`src/rtl/uart_pkg.sv`:
```
// uart_pkg: shared receiver state encoding, parity modes and parity helper.
// Imported by uart_rx_param and uart_rx_fifo.
package uart_pkg;

  typedef enum logic [2:0] {
    IDLE,
    START,
    DATA,
    PAR,
    STOP,
    WAIT_HIGH
  } rx_state_e;

  localparam logic [1:0] PAR_NONE = 2'd0;
  localparam logic [1:0] PAR_ODD  = 2'd1;
  localparam logic [1:0] PAR_EVEN = 2'd2;

  // Parity bit a transmitter appends to d (zero-extended) for the mode.
  function automatic logic par_bit(
    input logic [1:0] mode,
    input logic [8:0] d
  );
    if (mode == PAR_EVEN) return ^d;
    if (mode == PAR_ODD) return ~^d;
    return 1'b0;
  endfunction

endpackage

```
`src/rtl/uart_rx_fifo.sv`:
```
// uart_rx_fifo: show-ahead FIFO, W bits x DEPTH words.
// Ports: clk, rst_n, push/din, pop, dout (0 when empty), full, empty.
module uart_rx_fifo
  import uart_pkg::*;
#(
  parameter int W     = 10,
  parameter int DEPTH = 4
) (
  input  logic         clk,
  input  logic         rst_n,
  input  logic         push,
  input  logic [W-1:0] din,
  input  logic         pop,
  output logic [W-1:0] dout,
  output logic         full,
  output logic         empty
);

  localparam int AW = $clog2(DEPTH);

  logic [W-1:0] mem [DEPTH];
  logic [AW:0]  wp;
  logic [AW:0]  rp;
  logic         do_pop;
  logic         do_push;

  assign empty = (wp == rp);
  assign full  = (wp[AW] != rp[AW]) &&
                 (wp[AW-1:0] == rp[AW-1:0]);

  // A pop frees the slot, so a push while full is still taken.
  assign do_pop  = pop && !empty;
  assign do_push = push && (!full || do_pop);

  always_ff @(posedge clk or negedge rst_n) begin
    if (!rst_n) begin
      wp <= '0;
      rp <= '0;
    end else begin
      if (do_push) wp <= wp + 1'b1;
      if (do_pop)  rp <= rp + 1'b1;
    end
  end

  always_ff @(posedge clk) begin
    if (do_push) mem[wp[AW-1:0]] <= din;
  end

  assign dout = empty ? '0 : mem[rp[AW-1:0]];

endmodule

```
`src/rtl/uart_rx_param.sv`:
```
// uart_rx_param: oversampling UART receiver with majority vote and FIFO.
// Ports: sys_clk, rst(n), baud_div, RX, clr_err, data_ready -> data/flags.
module uart_rx_param
  import uart_pkg::*;
#(
  parameter int DATA_BITS  = 8,
  parameter int PARITY     = 0,
  parameter int STOP_BITS  = 1,
  parameter int OVERSAMPLE = 16,
  parameter int DIV_W      = 16,
  parameter int FIFO_DEPTH = 4
) (
  input  logic                 sys_clk,
  input  logic                 rst,
  input  logic [DIV_W-1:0]     baud_div,
  input  logic                 RX,
  input  logic                 clr_err,
  input  logic                 data_ready,
  output logic [DATA_BITS-1:0] data_out,
  output logic                 data_valid,
  output logic                 frame_error,
  output logic                 parity_error,
  output logic                 overrun
);

  localparam int SW = $clog2(OVERSAMPLE);
  localparam int H  = OVERSAMPLE / 2;
  localparam int BW = $clog2(DATA_BITS);
  localparam int FW = DATA_BITS + 2;

  localparam logic [SW-1:0] S_A   = SW'(H - 1);
  localparam logic [SW-1:0] S_B   = SW'(H);
  localparam logic [SW-1:0] S_V   = SW'(H + 1);
  localparam logic [SW-1:0] S_END = SW'(OVERSAMPLE - 1);
  localparam logic [BW-1:0] B_END = BW'(DATA_BITS - 1);
  localparam logic [1:0]    PMODE = 2'(PARITY);
  localparam logic          SC_END = 1'(STOP_BITS - 1);

  logic [DIV_W-1:0] tcnt;
  logic [DIV_W-1:0] tlim;
  logic             tick;

  assign tlim = (baud_div == '0) ? '0 : baud_div - DIV_W'(1);
  assign tick = (tcnt >= tlim);

  always_ff @(posedge sys_clk or negedge rst) begin
    if (!rst) tcnt <= '0;
    else      tcnt <= tick ? '0 : tcnt + 1'b1;
  end

  logic [1:0] rx_q;
  logic       rx_s;

  always_ff @(posedge sys_clk or negedge rst) begin
    if (!rst) rx_q <= 2'b11;
    else      rx_q <= {rx_q[0], RX};
  end

  assign rx_s = rx_q[1];

  rx_state_e          state, state_n;
  logic [SW-1:0]      s, s_n;
  logic [BW-1:0]      bcnt, bcnt_n;
  logic [DATA_BITS-1:0] sh, sh_n;
  logic               pe, pe_n;
  logic               fe, fe_n;
  logic               sc, sc_n;
  logic [1:0]         smp, smp_n;
  logic               vote;
  logic               mid;
  logic               last;
  logic               fe_w;
  logic               push;

  // Third sample is the live one, so the vote resolves at s = H+1.
  assign vote = (smp[0] & smp[1]) |
                (smp[0] & rx_s) |
                (smp[1] & rx_s);
  assign mid  = (s == S_V);
  assign last = (s == S_END);
  assign fe_w = fe | ~vote;

  always_ff @(posedge sys_clk or negedge rst) begin
    if (!rst) begin
      state <= IDLE;
      s     <= '0;
      bcnt  <= '0;
      sh    <= '0;
      pe    <= 1'b0;
      fe    <= 1'b0;
      sc    <= 1'b0;
      smp   <= 2'b11;
    end else begin
      state <= state_n;
      s     <= s_n;
      bcnt  <= bcnt_n;
      sh    <= sh_n;
      pe    <= pe_n;
      fe    <= fe_n;
      sc    <= sc_n;
      smp   <= smp_n;
    end
  end

  always_comb begin
    state_n = state;
    s_n     = s;
    bcnt_n  = bcnt;
    sh_n    = sh;
    pe_n    = pe;
    fe_n    = fe;
    sc_n    = sc;
    smp_n   = smp;
    push    = 1'b0;
    if (tick && (state inside {START, DATA, PAR, STOP})) begin
      s_n = s + 1'b1;
      if (s == S_A) smp_n[0] = rx_s;
      if (s == S_B) smp_n[1] = rx_s;
    end
    unique case (state)
      IDLE: begin
        if (tick && !rx_s) begin
          state_n = START;
          s_n     = SW'(1);
          bcnt_n  = '0;
          pe_n    = 1'b0;
          fe_n    = 1'b0;
          sc_n    = 1'b0;
        end
      end
      START: begin
        if (tick) begin
          if (mid && vote) state_n = IDLE;
          else if (last)   state_n = DATA;
        end
      end
      DATA: begin
        if (tick) begin
          if (mid) sh_n = {vote, sh[DATA_BITS-1:1]};
          if (last) begin
            bcnt_n = bcnt + 1'b1;
            if (bcnt == B_END)
              state_n = (PMODE != PAR_NONE) ? PAR : STOP;
          end
        end
      end
      PAR: begin
        if (tick) begin
          if (mid)  pe_n = vote != par_bit(PMODE, 9'(sh));
          if (last) state_n = STOP;
        end
      end
      STOP: begin
        if (tick) begin
          if (mid) begin
            fe_n = fe_w;
            if (sc == SC_END) begin
              push    = 1'b1;
              state_n = fe_w ? WAIT_HIGH : IDLE;
            end
          end
          if (last) sc_n = 1'b1;
        end
      end
      WAIT_HIGH: begin
        if (rx_s) state_n = IDLE;
      end
      default: state_n = IDLE;
    endcase
  end

  logic [FW-1:0] head;
  logic          full;
  logic          empty;
  logic          pop;

  assign data_valid = !empty;
  assign pop        = data_valid && data_ready;

  uart_rx_fifo #(
    .W     (FW),
    .DEPTH (FIFO_DEPTH)
  ) u_fifo (
    .clk   (sys_clk),
    .rst_n (rst),
    .push  (push),
    .din   ({pe, fe_w, sh}),
    .pop   (pop),
    .dout  (head),
    .full  (full),
    .empty (empty)
  );

  assign {parity_error, frame_error, data_out} = head;

  // Set wins over a coincident clear.
  always_ff @(posedge sys_clk or negedge rst) begin
    if (!rst)                    overrun <= 1'b0;
    else if (push && full && !pop) overrun <= 1'b1;
    else if (clr_err)            overrun <= 1'b0;
  end

endmodule

```
`config.mk`:
```
export PLATFORM = ihp-sg13g2
export DESIGN_NAME = uart_rx_param
export DESIGN_NICKNAME = d
export VERILOG_FILES = /design/src/rtl/uart_pkg.sv /design/src/rtl/uart_rx_fifo.sv /design/src/rtl/uart_rx_param.sv
export SDC_FILE = /design/constraint.sdc
export NUM_CORES = 1
export LEC_CHECK = 0
export ABC_AREA = 0
export BUFFER_PORTS_ARGS = -buffer_cell sg13g2_buf_4
export CELL_PAD_IN_SITES_DETAIL_PLACEMENT = 0
export CELL_PAD_IN_SITES_GLOBAL_PLACEMENT = 1
export CORE_MARGIN = 22
export CORE_UTILIZATION = 50
export CTS_CLUSTER_SIZE = 6
export DETAILED_ROUTE_END_ITERATION = 7
export HOLD_SLACK_MARGIN = 0.15
export PLACE_DENSITY = 0.92
export SETUP_SLACK_MARGIN = 0.02
export SLEW_MARGIN = 25
export SYNTH_ARGS = -nofsm -noshare
export SYNTH_HDL_FRONTEND = slang
export SYNTH_HIERARCHICAL = 1
export SYNTH_SLANG_ARGS = --single-unit
```
`constraint.sdc`:
```
create_clock -name sys_clk -period 2.96 [get_ports sys_clk]
set_input_delay 0.444 -clock sys_clk [delete_from_list [all_inputs] [get_ports sys_clk]]
set_output_delay 0.444 -clock sys_clk [all_outputs]
set_load 0.02 [all_outputs]
```
==> results of run 1 <==
## power breakdown
| group | switching (mW) | internal, mW | total (mW) |
|---|---|---|---|
| registers | 0.101 | 1.79 | 1.89 |
| clock network | 0.303 | 0.415 | 0.719 |
| logic | 0.289 | 0.331 | 0.620 |
| total | 0.693 | 2.54 | 3.23 |
## cells in the final DEF, fill, tap and decap left out, drive strengths merged
cell type   n
inv        42
or3         3
and3        2
buf        85
xor2        6
nor4        9
nor2b      13
tiehi      40
or2         1
a21o        9
xnor2      21
or4         3
a221oi      6
a22oi      10
mux4       10
a21oi      20
nand2      19
o21ai      30
nor2       38
nand4      15
nand3      18
and2       29
and4        2
dfrbpq     88
nand2b      7
nand3b      4
mux2       57
nor3       12
## layout make-up
cell class                 instances  area (um^2)
sequential                        88         4310
timing repair buffer              68          728
tie                               40          290
multi-input combinational        344         4210
fill                             927         7490
clock inverter                     8         43.5
inverter                          34          185
clock buffer                      17          392
## logic make-up after synthesis
| family | synth area share (%) |
|---|---|
| other | 0.0812 |
| buffers and inverters | 4.59 |
| AO/OA/AOI/OAI | 8.60 |
| AND/OR/NAND/NOR | 18.3 |
| XOR/XNOR | 4.38 |
| multiplexers | 15.8 |
| flip-flops | 48.2 |
## stage by stage
step / area, um^2 / hold slack, ps / total power [mW]
2_1_floorplan: 9220 / 184 / 2.39
3_3_place_gp: 9730 / 185 / 2.51
3_5_place_dp: 9730 / 186 / 2.53
4_1_cts: 10200 / 196 / 3.25
5_1_grt: 10200 / 194 / 3.36
6_report: 10200 / 194 / 3.23
## registers in the layout (all words and copies together), names as in the netlist
signal and flops:
sc 1, u_fifo/wp 3, overrun 1, fe 1, state 3, smp 2, s 4, bcnt 3
rx_q 2, u_fifo/mem 40, sh 8, pe 1, tcnt 16, u_fifo/rp 3
## critical path, delay by kind of cell
family | cells | cell delay (ps)
buf+inv | 5 | 720
simple gates | 4 | 700
compound gates | 6 | 680
mux | 1 | 200
## synthesized netlist by cell type
master	count	area [um^2]
nor2b_1	13	118
nand4_1	15	163
and3_1	1	12.7
buf_8	4	94.3
and4_1	2	29.0
a21oi_1	19	172
buf_2	4	36.3
dfrbpq_1	88	4310
nand2b_1	7	63.5
nand3_1	18	163
and3_2	1	12.7
inv_1	34	185
nor4_1	6	65.3
mux4_1	10	381
nor2_1	38	276
buf_4	2	29.0
nor3_2	2	32.7
xnor2_1	21	305
a21oi_2	1	14.5
xor2_1	6	87.1
and2_1	29	263
a21o_1	9	114
tiehi	1	7.26
o21ai_1	30	272
buf_1	9	65.3
nand3b_1	4	50.8
nor4_2	3	65.3
or2_1	1	9.07
nand2_1	19	138
or4_1	3	43.5
nor3_1	10	90.7
a221oi_1	6	87.1
a22oi_1	10	108
mux2_1	57	1030
or3_1	3	38.1
## per-layer routing
metal	vias to the layer above	wire length (um)
Metal4	0	255
Metal1	1975	-
Metal2	1689	7910
Metal5	-	0
Metal3	61	6070
## worst paths after layout
path | endpoint | slack, ps | cells after the start
setup / recovery | u_fifo/mem[0][8]$_DFFE_PP_ | 420 | 16
hold / removal | rx_q[1]$_DFF_PN1_ | 190 | 0
setup reg to reg | u_fifo/mem[0][8]$_DFFE_PP_ | 700 | 13
hold reg to reg | rx_q[1]$_DFF_PN1_ | 190 | 0
max in group asynchronous | tcnt[0]$_DFF_PN0_ | 1980 | 4
min in group asynchronous | sh[7]$_DFFE_PN0P_ | 300 | 1
==> summary.md, run 1 <==
| Metric | Value |
|---|---|
| Critical path, cell by cell | buf_4 -> nor4_2 -> buf_1 -> buf_1 -> a21oi_1 -> o21ai_1 -> a22oi_1 -> a221oi_1 -> o21ai_1 -> a21oi_2 -> nand3_1 -> nor4_1 -> inv_1 -> nor4_2 -> buf_1 -> mux2_1 |
| Hold WC Path Type | reg -> reg |
| Critical Path Fanout Max | 8 |
| Clock skew | around 4.7 ps |
| Synth Register Bits | about 90 |
| Vias in the first global route | roughly 3800 |
| Critical path class | in -> reg |
| Worst Hold Launch | rx_q[0]$_DFF_PN1_ |
| Synthesized area per cell | 18.4 um^2 |
| GRT busiest layer | Metal2 |
| Max clock buf depth | 2 |
| Die Area | around 32000 um^2 |
| Final nets | between 600 and 700 |
| Synth Cell Area | slightly below 9000 um^2 |
| Final core occ | roughly 58% |
| Clk root buf | buf_4 |
| HPWL Detailed | approximately 11000 um |
| Fin. Hold Viols | 0 |
| Max-fanout violation count | 1 |
| # hold bufs at CTS | 0 |
| PortBufs | 32 |
| CTS Buf Count | 17 |
| Worst-Margin Slew | 502 ps |
| Post-Layout Cell Count | between 500 and 600 |
| Setup slack at placement | between 70 and 80 ps |
| Routing usage on Metal3 | under 10% |
| Leak | approximately 520 nW |
| PD cells | ~320 nW/um^2 |
| TritonCTS clock tree | done |
| ANT nets after route | 0 |
| RSZ-0062 raised after global routing | no |
| 1st-iter DRT viols | approximately 210 |
| Cell variety after synth | 35 |
| Placed insts | 574 |
| Total number of vias | 3725 |
| Worst setup margin | between 400 and 500 ps |
| # rows | 35 |
| DRC errors left | 0 |
| Core area | approximately 18000 um^2 |
| Worst setup EP type | flop |
| Setup repair bufs after CTS | 0 |
| Die width | around 180 um |
| Maxcap violations | 0 |
| Starting Density | 50.6% |
| Slowest Stage Delay on Critical Path | 230 ps |
| Drt wl/cell | 23.8 um |
| Metal4 Track Usage GR | 0% |
| Final min period | between 2000 and 3000 ps |
| Clk Latency, worst-skew pair | between 300 and 400 ps |
| Via-to-Cell Ratio | about 6.2 |
| Max_slew headroom | approximately 80% |
| WP data arrival | 2750 ps |
| Max IR drop VDD | roughly 2.7 mV |
| Initial antenna violation count | 0 |
| # diodes | 0 |
| CP startpoint kind | input port |
| H-tree Lvls | 4 |
| Violated checks | max-fanout violations |
| Share of cells above drive strength 1 | under 10% |
| CP max-delay cell | nor4_2 |
| YS warnings | 4 |
| TAP cells | 0 |
| Crit-path most repeated cell | buf_1 |
| GP Congestion | between 0.4 and 0.5 |
| Die height | 178 um |
| Final Max Tran Viols | 0 |
| Area grow syn2layout | 13.7% |
| # clock sinks | between 80 and 90 |
| Final setup fails | 0 |
| Global-route wire length before repair | approximately 23000 um |
| Post_cts resized | 0 |
| Final worst-path cycle share | 85.7% |
| Max Clock Freq | 394 MHz |
| Routed WL | 14200 um |
| Congestion Overflow GR | 0 |
| Setup TNS | 0 ps |
| 1st-pass router iterations | 4 |
| Metal2 Use GR | ~17% |
| Total track usage | under 10% |
| Required time of the critical path | about 3200 ps |
| FF-to-FF Start | tcnt[0]$_DFF_PN0_ |
| Seq/Total Area, Yosys | about half |
| Cells after Synth | between 400 and 500 |
| Status | complete, but fails checks |
| Largest net degree at the start of global routing | 17 |
| Worst setup path start | baud_div[0] |
| CTS clk-pin slew, worst paths | about 30 ps |
| IO Count | 33 |
(Power assumes the default switching activity.)
==> inputs of run 2 (changes only) <==
clock period = 2.8 ns   (was 2.96 ns; I/O delays follow)
==> summary.md, run 2 (synthesis results as in run 1) <==
| Metric | Value |
|---|---|
| Max-fanout violation count | 1 |
| Reg-to-reg critical path endpoint | u_fifo/mem[0][2]$_DFFE_PP_ |
| Slowest Stage Delay on Critical Path | between 200 and 300 ps |
| Vias in the first global route | slightly below 4000 |
| Starting Density | 50.6% |
| RSZ-0062 raised after global routing | no |
| 1st-pass router iterations | 4 |
| PD cells | about 340 nW/um^2 |
| Most frequent cells in the layout | 88 x dfrbpq_1, 57 x mux2_1, 42 x inv_1 |
| Max IR drop VDD | 6.05 mV |
| Power Total | between 3 and 4 mW |
| Worst setup EP type | flop |
| Placed standard-cell area | about 10000 um^2 |
| Max Clock Freq | 398 MHz |
| Clk Latency, worst-skew pair | 340 ps |
| Max clock buf depth | 2 |
| Via-to-Cell Ratio | between 6 and 7 |
| Final nets | ~620 |
| Top delay family on crit path | simple AND/OR/NAND/NOR gates |
| Violated checks | max-fanout violations |
| Final setup fails | 0 |
| Hold WC Path Type | reg -> reg |
| ANT nets after route | 0 |
| Critical path, cell by cell | buf_4 -> nor4_1 -> nand3_1 -> buf_1 -> a21oi_1 -> a221oi_1 -> a221oi_1 -> o21ai_1 -> a21oi_2 -> nand3_1 -> nor4_1 -> inv_1 -> nor4_2 -> buf_1 -> mux2_1 |
| Total track usage | approximately 6.6% |
| Global-route wire length before repair | between 20000 and 25000 um |
| Share of cells above drive strength 1 | 10.0% |
| Routed WL | about 15000 um |
| IO Count | 33 |
| Clk pwr share | around 22% |
| Max reg flops | 40 |
| Worst setup margin | just under 300 ps |
| Area grow syn2layout | 13.8% |
| Final Max Tran Viols | 0 |
| Critical Path Fanout Max | 7 |
| Leak | 523 nW |
| P_sw | approximately 0.73 mW |
| Maxcap violations | 0 |
| Final min period | about 2500 ps |
| Final core occ | a little under 60% |
| Clk root buf | buf_4 |
| Core area | around 18000 um^2 |
| Internal | 2.69 mW |
| Final worst-path cycle share | between 80% and 90% |
| Most common cell after layout, fill and taps aside | dfrbpq_1 |
| Worst reg2reg setup slack | just under 500 ps |
| Combinational power share | around a fifth |
| Total number of vias | about 3700 |
| Clock skew | approximately 3.9 ps |
| Die width | between 150 and 200 um |
| DRC errors left | 0 |
| 1st-iter DRT viols | roughly 220 |
| Die height | around 180 um |
| CTS clk-pin slew, worst paths | roughly 30 ps |
| Initial antenna violation count | 0 |
| Post_cts resized | 0 |
| Hold EP | rx_q[1]$_DFF_PN1_ |
| Setup repair bufs after CTS | 0 |
| CP max-delay cell | nand3_1 |
| Reg2Reg Depth | 13 |
| Setup slack at placement | -48.1 ps |
| Congestion Overflow GR | 0 |
| Sequential power share | between 50% and 60% |
| HPWL Detailed | 11300 um |
| TAP cells | 0 |
| Status | complete, but fails checks |
| # diodes | 0 |
| Hold depth | 0 |
| TritonCTS clock tree | done |
| Buf/Inv on CP | 4 |
| FF-to-FF Start | tcnt[0]$_DFF_PN0_ |
| Switch share | between 20% and 30% |
| Worst-Margin Slew | roughly 550 ps |
| # hold bufs at CTS | 0 |
| CTS Buf Count | 17 |
| Cell area after layout | between 10000 and 15000 um^2 |
| Required time of the critical path | between 3000 and 4000 ps |
| Drt wl/cell | approximately 24 um |
| PortBufs | 32 |
| WP data arrival | between 2000 and 3000 ps |
| Worst Hold Launch | rx_q[0]$_DFF_PN1_ |
| Max_slew headroom | between 70% and 80% |
| Final hold slack | around 190 ps |
| # clock sinks | 88 |
| # rows | 35 |
| Fin. Hold Viols | 0 |
| Critical path class | in -> reg |
| Die Area | around 32000 um^2 |
| H-tree Lvls | 4 |
| GP Congestion | between 0.4 and 0.5 |
| Largest net degree at the start of global routing | 17 |
| CP startpoint kind | input port |
==> run 2: cell type report <==
cell class	count	area, um^2
Timing Repair Buffer	69	740
Fill cell	928	7480
Sequential cell	88	4310
Inverter	34	185
Clock inverter	8	43.5
Multi-Input combinational cell	344	4210
Tie cell	40	290
Clock buffer	17	392
==> run 2: power by group through the flow <==
stage	Clock, mW	Sequential [mW]	Combinational [mW]
after floorplan	0	1.97	0.558
after global placement	0	2.01	0.637
after detailed placement	0	2.02	0.652
after CTS	0.783	2.00	0.655
after global routing	0.830	2.01	0.715
final	0.762	2.00	0.657
==> run 2: worst max-delay path by stage <==
stage	start	to	slack (ps)	depth (start not counted)
2_1_floorplan	baud_div[8]	u_fifo/mem[0][1]$_DFFE_PP_	60	15
6_report	baud_div[9]	u_fifo/mem[0][2]$_DFFE_PP_	290	15
4_1_cts	baud_div[9]	u_fifo/mem[0][2]$_DFFE_PP_	300	15
3_5_place_dp	baud_div[9]	u_fifo/mem[0][2]$_DFFE_PP_	-50	15
3_3_place_gp	baud_div[9]	u_fifo/mem[0][8]$_DFFE_PP_	-20	14
5_1_grt	baud_div[9]	u_fifo/mem[0][2]$_DFFE_PP_	50	14
==> run 2: per-layer routing <==
layer	track usage (%)	vias up	wire length, um
Metal1	-	1985	-
Metal2	17.7	1691	8330
Metal3	9.67	59	6000
Metal4	0.102	0	303
Metal5	0	-	0
==> run 2: per-stage QoR <==
step	TNS, ps	instances
final	0	600
after detailed placement	-629	575
after floorplan	0	525
after CTS	0	600
after global placement	-129	575
after global routing	0	600
==> inputs of run 3 (changes only) <==
PLACE_DENSITY = unset   (was 0.92)
PLACE_DENSITY_LB_ADDON = 0.1   (was unset)
REMOVE_ABC_BUFFERS = 1   (was unset)
==> summary.md, run 3 (synthesis results as in run 1) <==
| Metric | Value |
|---|---|
| Total track usage | under 10% |
| Die width | around 180 um |
| Clock skew | between 4 and 5 ps |
| # diodes | 0 |
| DR WL Metal3 | between 6000 and 7000 um |
| Clk pwr share | roughly 22% |
| Required time of the critical path | 3010 ps |
| Clk root buf | buf_4 |
| Max-fanout violation count | 1 |
| Global-route wire length before repair | between 20000 and 25000 um |
| Number of fill cells in the layout | 929 |
| Die height | ~180 um |
| TAP cells | 0 |
| Cell area after layout | 10300 um^2 |
| Highest routed layer | Metal4 |
| WP data arrival | 2680 ps |
| Routed WL | around 15000 um |
| Maxcap violations | 0 |
| Most common cell after layout, fill and taps aside | dfrbpq_1 |
| Fin. Hold Viols | 0 |
| Sequential power share | 58.5% |
| PortBufs | 32 |
| P_sw | 0.734 mW |
| HPWL Detailed | 11300 um |
| Max_slew headroom | between 80% and 90% |
| Final min period | 2470 ps |
| Share of cells above drive strength 1 | 10.7% |
| Final worst-path cycle share | between 80 and 90% |
| TritonCTS clock tree | done |
| Largest net degree at the start of global routing | 17 |
| Max IR drop VDD | a little under 4 mV |
| Max reg flops | 40 |
| IO Count | 33 |
| Status | complete, but fails checks |
| Metal4 Wirelength | 138 um |
| CP startpoint kind | input port |
| Critical Path Fanout Max | 8 |
| Multi-input logic area | around 4200 um^2 |
| # rows | 35 |
| Clk Latency, worst-skew pair | about 330 ps |
| Placed standard-cell area | between 9000 and 10000 um^2 |
| H-tree Lvls | 4 |
| # clock sinks | just under 90 |
| Power Total | around 3.4 mW |
| Max clock buf depth | 2 |
| Switch share | between 20% and 30% |
| Final Max Tran Viols | 0 |
| Most frequent cells in the layout | 88 x dfrbpq_1, 57 x mux2_1, 42 x inv_1 |
| Max Clock Freq | between 400 and 500 MHz |
| DRT Metal2 WL | a little under 8000 um |
| Congestion Overflow GR | 0 |
| Worst-Margin Slew | ~480 ps |
| CTS Buf Count | 17 |
| Sequential Area | ~4300 um^2 |
| Final setup fails | 0 |
| # hold bufs at CTS | 0 |
| Area grow syn2layout | 15.2% |
| Post_cts resized | 0 |
| ANT nets after route | 0 |
| Leak | between 500 and 600 nW |
| Worst setup EP type | flop |
| CTS clk-pin slew, worst paths | 30 ps |
| Violated checks | max-fanout violations |
| Drt wl/cell | around 24 um |
| Core area | 17700 um^2 |
| 1st-iter DRT viols | 133 |
| Starting Density | between 50% and 60% |
| PD cells | roughly 330 nW/um^2 |
| Setup repair bufs after CTS | 0 |
| RSZ-0062 raised after global routing | no |
| Internal | between 2 and 3 mW |
| GP Congestion | about 0.48 |
| DRC errors left | 0 |
| Critical path class | in -> reg |
| Hold WC Path Type | reg -> reg |
| 1st-pass router iterations | 4 |
| Via-to-Cell Ratio | 6.06 |
| Die Area | between 30000 and 40000 um^2 |
| Combinational power share | 19.4% |
| Total number of vias | around 3700 |
| Initial antenna violation count | 0 |
| Vias in the first global route | just under 4000 |
| Final nets | 621 |
## run 3: cell types whose count changed in the layout (fill, tap and decap cells not counted)
cell,delta
nor4_1,-1
buf_2,-1
buf_4,+1
nor4_2,+1
buf_8,+4
buf_1,+2
## run 3: cell type report
type / instances / area share (%)
inverter: 34 / 1.80
clock inverter: 8 / 0.423
tie: 40 / 2.82
clock buffer: 17 / 3.81
multi-input combinational: 344 / 41.0
timing repair buffer: 75 / 8.30
sequential: 88 / 41.9
## run 3: final timing paths
check / start / endpoint / slack, ps / cells after the start
worst max-delay path: baud_div[0] / u_fifo/mem[0][1]$_DFFE_PP_ / 330 / 17
worst min-delay path: rx_q[0]$_DFF_PN1_ / rx_q[1]$_DFF_PN1_ / 200 / 0
worst max register to register: tcnt[7]$_DFF_PN0_ / u_fifo/mem[0][1]$_DFFE_PP_ / 600 / 14
worst min register to register: rx_q[0]$_DFF_PN1_ / rx_q[1]$_DFF_PN1_ / 200 / 0
max in group asynchronous: rst / tcnt[12]$_DFF_PN0_ / 1810 / 4
min in group asynchronous: rst / s[3]$_DFF_PN0_ / 270 / 1
## run 3: critical path, cell delays in order
cell and delay [ps]:
buf_4 70, nor4_2 160, buf_1 200, buf_1 140, nand4_1 150, nand4_1 100, a21oi_1 70, nor4_1 190
o21ai_1 150, a21oi_2 90, nand3_1 110, nor4_1 130, buf_1 120, inv_1 50, nor4_2 210, buf_8 150
mux2_1 160
## run 3: power by group through the flow
stage          clock network (mW)  registers [mW]  logic (mW)
6_report                    0.758            2.00       0.663
5_1_grt                     0.819            2.01       0.720
4_1_cts                     0.777            2.00       0.662
3_5_place_dp                    0            2.02       0.659
3_3_place_gp                    0            2.02       0.645
2_1_floorplan                   0            2.02       0.469
## run 3: metal layers
| layer | vias up | global-route usage, % |
|---|---|---|
| Metal5 | - | 0 |
| Metal4 | 0 | 0 |
| Metal3 | 38 | 10.9 |
| Metal2 | 1637 | 16.3 |
| Metal1 | 1998 | - |
## run 3: metrics by stage
stage	instances	hold WS (ps)	setup WS [ps]	TNS, ps	utilization (%)
after floorplan	506	184	-572	-20430	-
after global placement	581	185	-37.2	-296	55.8
after detailed placement	581	184	-58.9	-439	55.8
after CTS	606	190	281	0	58.3
after global routing	606	174	94.2	0	58.3
final	606	195	330	0	58.3
